===== src/rtl/motor_segment_queue_pkg.sv =====
// Shared types for the motor segment queue: segment record, field widths and FSM states.
package motor_pkg;

  localparam int DIV_W   = 15;
  localparam int STEPS_W = 14;
  localparam int POS_W   = 19;

  typedef struct packed {
    logic               dir;
    logic [DIV_W-1:0]   divider;
    logic [STEPS_W-1:0] steps;
  } seg_t;

  typedef enum logic [1:0] {
    IDLE       = 2'd0,
    LOAD       = 2'd1,
    WAIT_START = 2'd2,
    RUN        = 2'd3
  } state_t;

endpackage


===== src/rtl/motor_segment_queue_fifo.sv =====
// seg_fifo: generic DEPTH-entry synchronous FIFO with occupancy output and synchronous clear.
module seg_fifo #(
  parameter int DEPTH = 4,
  parameter int W     = 8,
  parameter int CNT_W = $clog2(DEPTH) + 1
) (
  input  logic             clk,
  input  logic             rst_n,
  input  logic             clr,
  input  logic             push,
  input  logic             pop,
  input  logic [W-1:0]     wdata,
  output logic [W-1:0]     rdata,
  output logic             full,
  output logic             empty,
  output logic [CNT_W-1:0] level
);

  localparam int PTR_W = $clog2(DEPTH);
  localparam logic [CNT_W-1:0] FULL_CNT = CNT_W'(DEPTH);

  logic [W-1:0]     mem_r [DEPTH];
  logic [PTR_W-1:0] wr_ptr_r;
  logic [PTR_W-1:0] rd_ptr_r;
  logic [CNT_W-1:0] cnt_r;
  logic             do_push_s;
  logic             do_pop_s;

  assign full      = (cnt_r == FULL_CNT);
  assign empty     = (cnt_r == '0);
  assign level     = cnt_r;
  assign rdata     = mem_r[rd_ptr_r];
  assign do_push_s = push && !full && !clr;
  assign do_pop_s  = pop && !empty && !clr;

  // Pointer and occupancy bookkeeping; pointers wrap naturally because DEPTH is a power of two.
  always_ff @(posedge clk or negedge rst_n) begin
    if (!rst_n) begin
      wr_ptr_r <= '0;
      rd_ptr_r <= '0;
      cnt_r    <= '0;
    end else if (clr) begin
      wr_ptr_r <= '0;
      rd_ptr_r <= '0;
      cnt_r    <= '0;
    end else begin
      if (do_push_s) wr_ptr_r <= wr_ptr_r + 1'b1;
      if (do_pop_s)  rd_ptr_r <= rd_ptr_r + 1'b1;
      case ({do_push_s, do_pop_s})
        2'b10:   cnt_r <= cnt_r + 1'b1;
        2'b01:   cnt_r <= cnt_r - 1'b1;
        default: cnt_r <= cnt_r;
      endcase
    end
  end

  // Storage array; contents are only meaningful below the occupancy count.
  always_ff @(posedge clk) begin
    if (do_push_s) mem_r[wr_ptr_r] <= wdata;
  end

endmodule


===== src/rtl/motor_segment_queue.sv =====
// Motion segment queue feeding a step generator. Optional position counter: define SEGQ_POS_TRACK_EN.
module motor_segment_queue
  import motor_pkg::*;
#(
  parameter int DEPTH = 4,
  parameter int CNT_W = $clog2(DEPTH) + 1
) (
  input  logic                      CLK,
  input  logic                      reset,
  input  logic                      wr_valid,
  output logic                      wr_ready,
  input  logic                      wr_dir,
  input  logic [DIV_W-1:0]          wr_divider,
  input  logic [STEPS_W-1:0]        wr_steps,
  input  logic                      flush,
  input  logic                      activeMode,
  input  logic                      step,
`ifdef SEGQ_POS_TRACK_EN
  input  logic                      pos_clear,
  output logic signed [POS_W-1:0]   pos,
`endif
  output logic [DIV_W-1:0]          divider,
  output logic [STEPS_W-1:0]        stepsToGo,
  output logic                      dir,
  output logic                      busy,
  output logic [CNT_W-1:0]          level
);

  state_t             state_r;
  state_t             state_s;
  logic               load_s;
  logic               push_s;
  logic               pop_s;
  logic               fifo_full_s;
  logic               fifo_empty_s;
  seg_t               wr_seg_s;
  seg_t               head_s;
  logic               dir_r;
  logic [DIV_W-1:0]   div_r;
  logic [STEPS_W-1:0] steps_r;

  assign wr_ready = reset && !fifo_full_s && !flush;
  // Zero-length segments complete the handshake but are never stored.
  assign push_s   = wr_valid && wr_ready && (wr_steps != '0);
  assign pop_s    = (state_r == LOAD);
  assign wr_seg_s = '{dir: wr_dir, divider: wr_divider, steps: wr_steps};

  seg_fifo #(
    .DEPTH (DEPTH),
    .W     ($bits(seg_t)),
    .CNT_W (CNT_W)
  ) u_fifo (
    .clk   (CLK),
    .rst_n (reset),
    .clr   (flush),
    .push  (push_s),
    .pop   (pop_s),
    .wdata (wr_seg_s),
    .rdata (head_s),
    .full  (fifo_full_s),
    .empty (fifo_empty_s),
    .level (level)
  );

  // Next-state logic; a flush in IDLE discards the head instead of issuing it.
  always_comb begin
    state_s = state_r;
    load_s  = 1'b0;
    case (state_r)
      IDLE: begin
        if (!fifo_empty_s && !flush) begin
          state_s = LOAD;
          load_s  = 1'b1;
        end else begin
          state_s = IDLE;
        end
      end
      LOAD: state_s = WAIT_START;
      WAIT_START: begin
        if (activeMode) state_s = RUN;
        else            state_s = WAIT_START;
      end
      RUN: begin
        if (!activeMode) state_s = IDLE;
        else             state_s = RUN;
      end
      default: state_s = IDLE;
    endcase
  end

  // State and output registers; stepsToGo is non-zero only for the single LOAD cycle.
  always_ff @(posedge CLK or negedge reset) begin
    if (!reset) begin
      state_r <= IDLE;
      dir_r   <= 1'b0;
      div_r   <= '0;
      steps_r <= '0;
    end else begin
      state_r <= state_s;
      if (load_s) begin
        dir_r   <= head_s.dir;
        div_r   <= head_s.divider;
        steps_r <= head_s.steps;
      end else begin
        steps_r <= '0;
      end
    end
  end

  assign dir       = dir_r;
  assign divider   = div_r;
  assign stepsToGo = steps_r;
  assign busy      = (state_r != IDLE) || !fifo_empty_s;

`ifdef SEGQ_POS_TRACK_EN
  logic                    step_r;
  logic                    step_d_r;
  logic signed [POS_W-1:0] pos_r;

  // Registered step edge moves the position by one in the current direction; clear wins.
  always_ff @(posedge CLK or negedge reset) begin
    if (!reset) begin
      step_r   <= 1'b0;
      step_d_r <= 1'b0;
      pos_r    <= '0;
    end else begin
      step_r   <= step;
      step_d_r <= step_r;
      if (pos_clear)                pos_r <= '0;
      else if (step_r && !step_d_r) pos_r <= dir_r ? (pos_r + 19'sd1) : (pos_r - 19'sd1);
      else                          pos_r <= pos_r;
    end
  end

  assign pos = pos_r;
`else
  logic unused_step_s;
  assign unused_step_s = step;
`endif

endmodule

===== config.mk =====
export PLATFORM = ihp-sg13g2
export DESIGN_NAME = motor_segment_queue
export DESIGN_NICKNAME = d
export VERILOG_FILES = /design/src/rtl/motor_segment_queue_pkg.sv /design/src/rtl/motor_segment_queue_fifo.sv /design/src/rtl/motor_segment_queue.sv
export SDC_FILE = /design/constraint.sdc
export NUM_CORES = 1
export LEC_CHECK = 0
export BUFFER_PORTS_ARGS = -buffer_cell sg13g2_buf_2
export CORE_MARGIN = 24
export CORE_UTILIZATION = 40
export DETAILED_ROUTE_END_ITERATION = 12
export PLACE_DENSITY = 0.64
export REMOVE_ABC_BUFFERS = 1
export SETUP_SLACK_MARGIN = 0.15
export SYNTH_ARGS = -nofsm -noshare
export SYNTH_HDL_FRONTEND = slang
export SYNTH_SLANG_ARGS = --single-unit

===== constraint.sdc =====
create_clock -name CLK -period 1.45 [get_ports CLK]
set_input_delay 0.3625 -clock CLK [delete_from_list [all_inputs] [get_ports CLK]]
set_output_delay 0.3625 -clock CLK [all_outputs]
set_load 0.02 [all_outputs]

==> results.yml, run 1 <==
critical_path:
  crit_path_max_fanout: 4
  required_ps: 1090
  startpoint_type: "register"
  cp.arrival_ps: 930
  ff2ff_path_depth: 5
  worst_setup_path_end_kind: "output port"
  crit_type: "reg -> out"
timing:
  rsz0062_at_grt: "true"
  clock.fmax_ghz: 0.7724
  worstMarginPinSlew_ps: 341.4
  period_needed_ps: 1295
  max-slew-margin-rel: 0.8639
  period_share: 0.8929
  finalHoldViolCount: 0
  setup_viol: 0
  drv_slew: 0
  drv_fanout: 1
  fin_skew_ps: 8.913
  final.setup.tns_ps: 0
  hold_slack_ps: 187.9
floorplanning:
  die_x_um: 225.9
  core.rowCount: 46
  die_h_um: 225.9
  fp.coreArea_sq_um: 30880
  num_tap_cells: 0
  pin_count: 71
  start_util: 0.4099
  die_area_sq_um: 51020
clock_tree:
  clockRootBuffer: "buf_8"
  clkSlewWorstSetupHoldPaths_ps: 20
  cts.sinks: 159
  clk_path_buf_depth: 3
  cts_hold_buf: 0
  cts_buffers: 49
  cts_tree: "built"
  h-tree-depth: 5
  clk-insertion-delay-late_ps: 370
drt:
  ant_nets: 0
  wl_um: 22170
  wl_metal4_um: 175
  vias_per_cell: 5.663
  wirelength_metal2_um: 12260
  drt_pass1_iterations: 4
  avgRoutedWirePerCell_um: 30.88
  via_count: 4066
  dr_wl_metal3_um: 9737
  drtIter0Drc: 129
  drcViolationCount: 0
cells_and_area:
  fin_nets: 755
  synthToLayoutAreaGrowth_pct: 27.61
  fillers: 1626
  instances_no_fill: 718
  drive_above_1_share: 0.2242
  antenna-diode-count: 0
  post-route-util: 0.5230
placement:
  placed_cells: 661
  place_congestion: 0.5054
  io_buffers: 69
  hpwl_um: 16480
synthesis:
  seq_area_frac_synth: 0.6154
  yosysWarnings: 1
  synth_cells: 436
  ys_types: 28
  synth_top_area_frac: 0.6154
  syn_area_sq_um: 12660
  synth_commonest_cells: "159 x dfrbpq_1, 138 x mux2_1, 30 x mux4_1, 17 x nor2b_1, 13 x buf_8"
  yosys.area.top_type: "dfrbpq_1"
  synth-seq-cells: 159
  synthTopCellsByArea: "dfrbpq_1 62%, mux2_1 20%, mux4_1 9.0%"
  synth_most_common_cell: "dfrbpq_1"
  synth_area_per_cell_sq_um: 29.03
  synthFlopType: "dfrbpq_1"
worst_hold_path:
  hold_class: "in -> reg"
  holdPathStages: 3
status:
  status: "finished, violations left"
  violations: "fanout limit"
power:
  p_per_area_nw_per_um2: 834.7
  leakagePower_uw: 1.042
  p_total_uw: 13480
  irDropWorstVdd_mv: 9.469
global_routing:
  gr-usage-all-layers: 0.05998
  grt_overflow: 0
  grt_antenna_before_repair: 0
  grt_pass1_vias: 4719
  grt_max_degree: 17
  grt_pass1_wl_um: 34370
run:
  cap_violations: 0
cells by family after synthesis:
| kind of cell | Yosys count | share of synthesized area |
|---|---|---|
| buf+inv | 39 | 0.04214 |
| flops | 159 | 0.6154 |
| simple gates | 55 | 0.04114 |
| xor+xnor | 3 | 0.003440 |
| compound gates | 11 | 0.009174 |
| other cells | 1 | 0.0005734 |
| mux | 168 | 0.2881 |
registers in the layout (all words and copies together) (netlist names):
name and cells:
state_r 2, u_fifo.level 3, stepsToGo 14, divider 15, dir 1, u_fifo.wr_ptr_r 2
u_fifo.rd_ptr_r 2, u_fifo.mem_r 120
worst paths after layout:
check | slack, ps | startpoint | endpoint
setup / recovery | 160 | u_fifo.level[1] | busy
hold / removal | 190 | activeMode | state_r[0]
setup reg to reg | 260 | u_fifo.level[2] | u_fifo.mem_r[3][22]
hold reg to reg | 310 | divider[10] | divider[10]
max in group asynchronous | 630 | reset | divider[5]
min in group asynchronous | 330 | reset | divider[0]
per-layer routing:
metal / global-route usage / vias to the layer above / part of all wire
Metal1: - / 2204 / -
Metal2: 0.1491 / 1829 / 0.55
Metal3: 0.09569 / 33 / 0.44
Metal4: 0.0007705 / 0 / 0.0079
Metal5: 0 / - / 0
final cells by class:
type	count	area (sq um)	share of cell area
clock inverter	1	5.443	0.0003370
inverter	6	32.66	0.002022
clock buffer	49	1504	0.09313
tie	120	870.9	0.05392
timing repair buffer	146	1579	0.09773
sequential	159	7795	0.4826
multi-input combinational	237	4365	0.2703
cells in the final DEF (no fill, tap or decap), types with 5 or more instances in the layout:
cell type and instances:
tiehi 120, nor2b_1 17, buf_4 8, buf_16 20
nand4_1 7, nor2_1 8, buf_8 43, nand2_1 5
buf_2 80, mux2_1 138, mux4_1 30, buf_1 44
inv_1 7, dfrbpq_1 156
repair_timing:
action / 4_1_cts / 5_1_grt
resized for setup: 7 / 7
setup buffers: 5 / 2
pin swaps: 1 / 2
endpoints found under the setup margin: 65 / 108
critical path: stages, from the launching register on:
cell      delay [ps]
dfrbpq_2         200
nor3_2           110
buf_2            110
nand2_2           60
buf_8             90
power breakdown:
| part | internal (uW) | switching, uW | total [uW] |
|---|---|---|---|
| sequential | 7070 | 296 | 7360 |
| clock | 3270 | 1420 | 4690 |
| combinational | 879 | 548 | 1430 |
| total | 11200 | 2270 | 13500 |
stage by stage:
step / setup slack, ps / area, sq um
after detailed placement: -209.1 / 14510
after floorplan: -933.3 / 13020
after global routing: 82.21 / 16150
after CTS: 149.0 / 16080
after global placement: -255.8 / 14510
final: 155.3 / 16150
Power figures use the tool's default switching activity.
==> run 2, diff against run 1 <==
--- a/config.mk
+++ b/config.mk
@@ -5,6 +5,7 @@
 export SDC_FILE = /design/constraint.sdc
 export NUM_CORES = 1
 export LEC_CHECK = 0
+export ABC_AREA = 1
 export BUFFER_PORTS_ARGS = -buffer_cell sg13g2_buf_2
 export CORE_MARGIN = 24
 export CORE_UTILIZATION = 40
==> results.yml, run 2 <==
synthesis:
  syn_area_sq_um: 13170
  seq_area_frac_synth: 0.5916
  synthTopCellsByArea: "dfrbpq_1 59%, o21ai_1 13%, nand2_1 7.4%"
  yosysWarnings: 1
  synth_commonest_cells: "186 x o21ai_1, 159 x dfrbpq_1, 134 x nand2_1, 71 x inv_1, 48 x a21oi_1"
  ys_types: 23
  synth-seq-cells: 159
  synth_top_area_frac: 0.5916
  synthFlopType: "dfrbpq_1"
  synth_area_per_cell_sq_um: 17.14
  synth_cells: 768
  synth_most_common_cell: "o21ai_1"
  yosys.area.top_type: "dfrbpq_1"
floorplanning:
  pin_count: 71
  core.rowCount: 47
  fp.coreArea_sq_um: 32150
  num_tap_cells: 0
  die_x_um: 229.4
  die_h_um: 229.4
  start_util: 0.4095
  die_area_sq_um: 52630
timing:
  setup_viol: 0
  drv_fanout: 1
  max-slew-margin-rel: 0.8695
  period_share: 0.8842
  clock.fmax_ghz: 0.7800
  finalHoldViolCount: 0
  worstMarginPinSlew_ps: 327.1
  fin_skew_ps: 3.318
  period_needed_ps: 1282
  final.setup.tns_ps: 0
  drv_slew: 0
  rsz0062_at_grt: "true"
cells_and_area:
  fin_nets: 1117
  antenna-diode-count: 0
  instances_no_fill: 1080
  drive_above_1_share: 0.1806
  multi_input_comb_area_sq_um: 4248
  seqCellArea_sq_um: 7793
  top_register: "u_fifo.mem_r"
  mostFrequentLayoutCells: "186 x o21ai_1, 157 x dfrbpq_1, 134 x nand2_1"
  fillers: 1805
  synthToLayoutAreaGrowth_pct: 29.78
  mostFrequentLayoutCell: "o21ai_1"
  largest_reg_flops: 120
drt:
  ant_nets: 0
  wl_um: 24300
  via_count: 5668
  drtIter0Drc: 257
  drt_pass1_iterations: 4
  vias_per_cell: 5.248
  avgRoutedWirePerCell_um: 22.50
  drcViolationCount: 0
critical_path:
  cp.arrival_ps: 920
  required_ps: 1090
  startpoint_type: "register"
  cp_common_cell: "nand2_2"
  path_cells: "nor2_2, nand2_2, nand2_2, buf_1, inv_2, buf_8"
  crit_path_max_fanout: 4
  worst_setup_path_end_kind: "output port"
  slowest_delay_ps: 180
  crit_type: "reg -> out"
  critPathSlowestCell: "dfrbpq_2"
global_routing:
  grt_max_degree: 17
  grt_overflow: 0
  gr-usage-all-layers: 0.06234
  grt_antenna_before_repair: 0
  grt_pass1_wl_um: 37880
  grt_pass1_vias: 5915
clock_tree:
  clkSlewWorstSetupHoldPaths_ps: 30
  cts_hold_buf: 0
  cts_tree: "built"
  cts_buffers: 49
  cts.sinks: 159
  clockRootBuffer: "buf_8"
  clk-insertion-delay-late_ps: 370
  clk_path_buf_depth: 3
  h-tree-depth: 5
power:
  pwr-share-clk: 0.354
  leakagePower_uw: 1.055
  p_per_area_nw_per_um2: 780.9
  p_int_uw: 10810
  p_seq_frac: 0.529
  switching_share: 0.1898
  p_comb_frac: 0.117
  irDropWorstVdd_mv: 19.04
  p_switching_uw: 2533
placement:
  hpwl_um: 18080
  io_buffers: 69
  place_congestion: 0.4870
  placed_cells: 1023
worst_hold_path:
  hold_class: "in -> reg"
status:
  status: "finished, violations left"
  violations: "fanout limit"
run:
  cap_violations: 0
-- run 2: cell count changes in the layout (fill, tap and decap cells not counted), sizes merged, moves of 17 or more --
cell    delta
a21oi     +43
buf       +48
inv       +71
mux2     -122
mux4      -30
nand2    +136
nand2b    +27
nand3     +17
nor2      +19
o21ai    +183
-- run 2: per-layer routing --
layer | track usage | wire length [um] | up-vias
Metal1 | - | - | 3154
Metal2 | 0.1542 | 13580 | 2455
Metal3 | 0.1007 | 10480 | 55
Metal4 | 0.0001679 | 213 | 4
Metal5 | 0 | 24 | -
-- run 2: per-stage QoR --
step           power, uW  setup slack [ps]  hold slack [ps]  cell area, sq um    util
2_1_floorplan       8007            -815.4            265.7             13340       -
3_3_place_gp        8610            -60.38            274.3             15460  0.4810
3_5_place_dp        8655            -84.45            278.3             15480  0.4815
4_1_cts            13410             143.0            180.3             17040  0.5302
5_1_grt            13820             73.41            172.0             17090  0.5315
6_report           13340             168.0            201.9             17090  0.5315
-- run 2: power groups by stage --
| stage | Clock, uW | Combinational, uW | Sequential (uW) |
|---|---|---|---|
| 4_1_cts | 4760 | 1580 | 7060 |
| 3_3_place_gp | 0 | 1520 | 7100 |
| 5_1_grt | 4970 | 1750 | 7110 |
| 2_1_floorplan | 0 | 804 | 7200 |
| 6_report | 4720 | 1560 | 7060 |
| 3_5_place_dp | 0 | 1550 | 7110 |
-- run 2: path summary, 6_finish.rpt --
check	start	endpoint	slack [ps]	depth (start not counted)
max	u_fifo.level[1]	wr_ready	170	6
min	activeMode	state_r[0]	200	2
max reg2reg	u_fifo.level[1]	u_fifo.mem_r[3][22]	250	12
min reg2reg	u_fifo.mem_r[0][4]	u_fifo.mem_r[0][4]	280	2
max in group asynchronous	reset	u_fifo.level[0]	470	4
min in group asynchronous	reset	divider[6]	430	2
-- run 2: cell families after synthesis --
family / after synthesis / share of synthesized area
buffers and inverters: 128 / 0.08517
AOI/OAI and AO/OA: 235 / 0.1622
and+or+nand+nor: 229 / 0.1384
DFF: 159 / 0.5916
muxes: 16 / 0.02205
other: 1 / 0.0005513
-- run 2: area by class of cell --
class,instances,share of cell area
inverter,77,0.02538
sequential,159,0.4561
multi-input combinational,480,0.2486
clock inverter,1,0.0003186
clock buffer,49,0.08803
tie,120,0.05097
timing repair buffer,194,0.1306
-- run 2: critical path: cells and delay by family (launching register included) --
| family | cells | cell delay [ps] |
|---|---|---|
| flip-flops | 1 | 180 |
| AND/OR/NAND/NOR | 3 | 190 |
| buffers and inverters | 3 | 170 |
-- run 2: what timing repair did --
action                                  4_1_cts  5_1_grt
pin swaps                                     1        4
gates resized for setup                       4        4
setup buffers                                 5        2
endpoints found under the setup margin        2       47
==> run 3, diff against run 2 <==
--- a/config.mk
+++ b/config.mk
@@ -8,11 +8,12 @@
 export ABC_AREA = 1
 export BUFFER_PORTS_ARGS = -buffer_cell sg13g2_buf_2
 export CORE_MARGIN = 24
-export CORE_UTILIZATION = 40
+export CORE_UTILIZATION = 56
 export DETAILED_ROUTE_END_ITERATION = 12
-export PLACE_DENSITY = 0.64
+export PLACE_DENSITY = 0.84
 export REMOVE_ABC_BUFFERS = 1
 export SETUP_SLACK_MARGIN = 0.15
 export SYNTH_ARGS = -nofsm -noshare
 export SYNTH_HDL_FRONTEND = slang
+export SYNTH_HIERARCHICAL = 1
 export SYNTH_SLANG_ARGS = --single-unit
==> results.yml, run 3 <==
synthesis:
  yosys.area.top_type: "dfrbpq_1"
  synth_top_area_frac: 0.5915
  seq_area_frac_synth: 0.5915
  yosys.area_share.simple: 0.1491
  muxShareOfSynthArea: 0
  synth_area_per_cell_sq_um: 17.01
  synth_most_common_cell: "nand2_1"
  syn_area_sq_um: 13170
  yosysWarnings: 4
  synthFlopType: "dfrbpq_1"
  synth_cells: 774
  synth_xor_area_frac: 0.001102
  ys_types: 22
  synthTopCellsByArea: "dfrbpq_1 59%, nand2_1 12%, o21ai_1 9.6%"
  synth_comb_area_leader: "compound AO/OA/AOI/OAI gates"
  synth_commonest_cells: "214 x nand2_1, 159 x dfrbpq_1, 140 x o21ai_1, 66 x a21oi_1, 61 x inv_1"
  synth-seq-cells: 159
  synth_compound_area_frac: 0.1677
critical_path:
  path_cells: "nor2_2, nand2_2, inv_2, inv_2, nand4_1, a21oi_1, nand3_1, inv_2, buf_2, nand3_1, buf_8, buf_16, buf_16, buf_16, o21ai_1"
  path_buf_inv: 8
  reg2reg_from: "u_fifo/level[0]"
  crit_type: "reg -> reg"
  ff2ff_path_depth: 15
  cp_top_family: "buffers and inverters"
  slowest_delay_ps: 190
  critPathSlowestCell: "dfrbpq_1"
  cp.arrival_ps: 1910
  crit_path_max_fanout: 8
  timing.rr.end: "u_fifo/mem_r[2][7]"
  required_ps: 1680
  startpoint_type: "register"
  cp.depth: 15
  reg2reg_slack_ps: -230
  worst_setup_path_end_kind: "register"
placement:
  hpwl_um: 18350
  dp_slack_ps: -185.9
  io_buffers: 69
  place_congestion: 0.4772
cells_and_area:
  antenna-diode-count: 0
  fin_nets: 1151
  mostFrequentLayoutCells: "165 x nand2_1, 158 x dfrbpq_1, 140 x o21ai_1"
  largest_reg_flops: 120
  mostFrequentLayoutCell: "nand2_1"
  top_register: "u_fifo/mem_r"
  fillers: 614
  synthToLayoutAreaGrowth_pct: 43.11
  drive_above_1_share: 0.2406
drt:
  avgRoutedWirePerCell_um: 36.88
  drcViolationCount: 0
  ant_nets: 0
  drtIter0Drc: 1056
  drt_pass1_iterations: 5
  via_count: 7800
  wl_um: 41080
  vias_per_cell: 7.002
power:
  p_comb_frac: 0.158
  irDropWorstVdd_mv: 17.36
  p_per_area_nw_per_um2: 768.9
  p_switching_uw: 3347
  p_seq_frac: 0.506
  pwr-share-clk: 0.336
  p_int_uw: 11140
  switching_share: 0.2310
  leakagePower_uw: 0.4509
status:
  violations: "fanout limit, setup timing"
  status: "finished, violations left"
clock_tree:
  clkSlewWorstSetupHoldPaths_ps: 30
  h-tree-depth: 5
  cts_buffers: 49
  clk-insertion-delay-late_ps: 390
  cts_tree: "built"
  cts.sinks: 159
  clk_path_buf_depth: 3
  cts_hold_buf: 0
  clockRootBuffer: "buf_8"
floorplanning:
  core.rowCount: 39
  die_area_sq_um: 40540
  pin_count: 71
  start_util: 0.5834
  num_tap_cells: 0
  die_h_um: 201.4
  die_x_um: 201.4
  fp.coreArea_sq_um: 22570
timing:
  fin_skew_ps: 14.96
  max-slew-margin-rel: 0.8805
  final.setup.tns_ps: -14550
  period_needed_ps: 1680
  clock.fmax_ghz: 0.5954
  hold_slack_ps: 196.2
  worstMarginPinSlew_ps: 299.5
  drv_slew: 0
  rsz0062_at_grt: "true"
  setup_slack_ps: -229.5
  finalHoldViolCount: 0
  period_share: 1.158
  drv_fanout: 1
  setup_viol: 120
run:
  cap_violations: 0
global_routing:
  grt_overflow: 0
  grt_pass1_vias: 6739
  grt_pass1_wl_um: 48030
  gr-usage-all-layers: 0.1056
  grt_max_degree: 17
  grt_antenna_before_repair: 0
worst_hold_path:
  min_to: "state_r[0]"
  min_from: "activeMode"
  holdPathStages: 3
  hold_class: "in -> reg"
-- run 3: cell types whose count changed after synthesis, sizes merged, moves of 13 or more --
cell / change
a22oi: +30
nor2: -18
nand2b: -29
o21ai: -46
nor2b: +14
a21oi: +19
inv: -13
mux2: -16
nand2: +75
-- run 3: how the worst max path moves through the flow --
stage / start / endpoint / slack (ps)
final: u_fifo/level[0] / u_fifo/mem_r[2][7] / -230
after global routing: u_fifo/level[0] / u_fifo/mem_r[0][24] / -310
after CTS: u_fifo/level[1] / u_fifo/mem_r[1][1] / 60
after detailed placement: wr_steps[6] / u_fifo/mem_r[1][22] / -190
after global placement: reset / u_fifo/mem_r[0][3] / -90
after floorplan: u_fifo/level[0] / u_fifo/mem_r[2][0] / -1030
-- run 3: cell families after synthesis --
family          Yosys count
compound gates          237
flops                   159
other cells               1
xor+xnor                  1
simple gates            259
buf+inv                 117
-- run 3: worst reg2reg max path, delay by kind of cell (launching register included) --
kind | cells | stage delay, ps
buffers and inverters | 8 | 640
and+or+nand+nor | 5 | 490
AOI/OAI and AO/OA | 2 | 250
DFF | 1 | 190
-- run 3: repair_timing --
action                                  CTS  global route
endpoints found under the setup margin  121           148
gates resized for setup                  76           121
hold endpoints to repair                  0             0
setup buffers                            13            23
pin swaps                                12            27
-- run 3: per-layer routing --
layer	GRT usage	share of wire	wire, um
Metal4	0.01249	0.16	6550
Metal3	0.1475	0.37	15240
Metal2	0.2785	0.46	19090
Metal5	0	0.0048	198
-- run 3: final cells by class --
class,count,area [sq um],share of cell area
Inverter,64,366.5,0.01945
Clock buffer,49,1504,0.07981
Timing Repair Buffer,224,3937,0.2089
Sequential cell,159,7791,0.4134
Clock inverter,1,5.443,0.0002888
Tie cell,120,870.9,0.04621
Multi-Input combinational cell,497,4371,0.2319
-- run 3: power by group through the flow --
stage / Sequential [uW] / Combinational (uW) / Clock (uW)
global placement: 7250 / 1670 / 0
floorplan: 7390 / 901 / 0
CTS: 7240 / 1890 / 4730
global route: 7360 / 2460 / 5050
finish: 7330 / 2300 / 4870
detailed placement: 7270 / 1740 / 0
-- run 3: per-stage QoR --
step | cell area, sq um | utilization | instances | total power (uW)
after floorplan | 13200 | - | 840 | 8289
after global routing | 18850 | 0.8349 | 1114 | 14870
after global placement | 15110 | 0.6694 | 1027 | 8920
after CTS | 17620 | 0.7805 | 1091 | 13860
after detailed placement | 15120 | 0.6697 | 1028 | 9018
final | 18850 | 0.8349 | 1114 | 14490
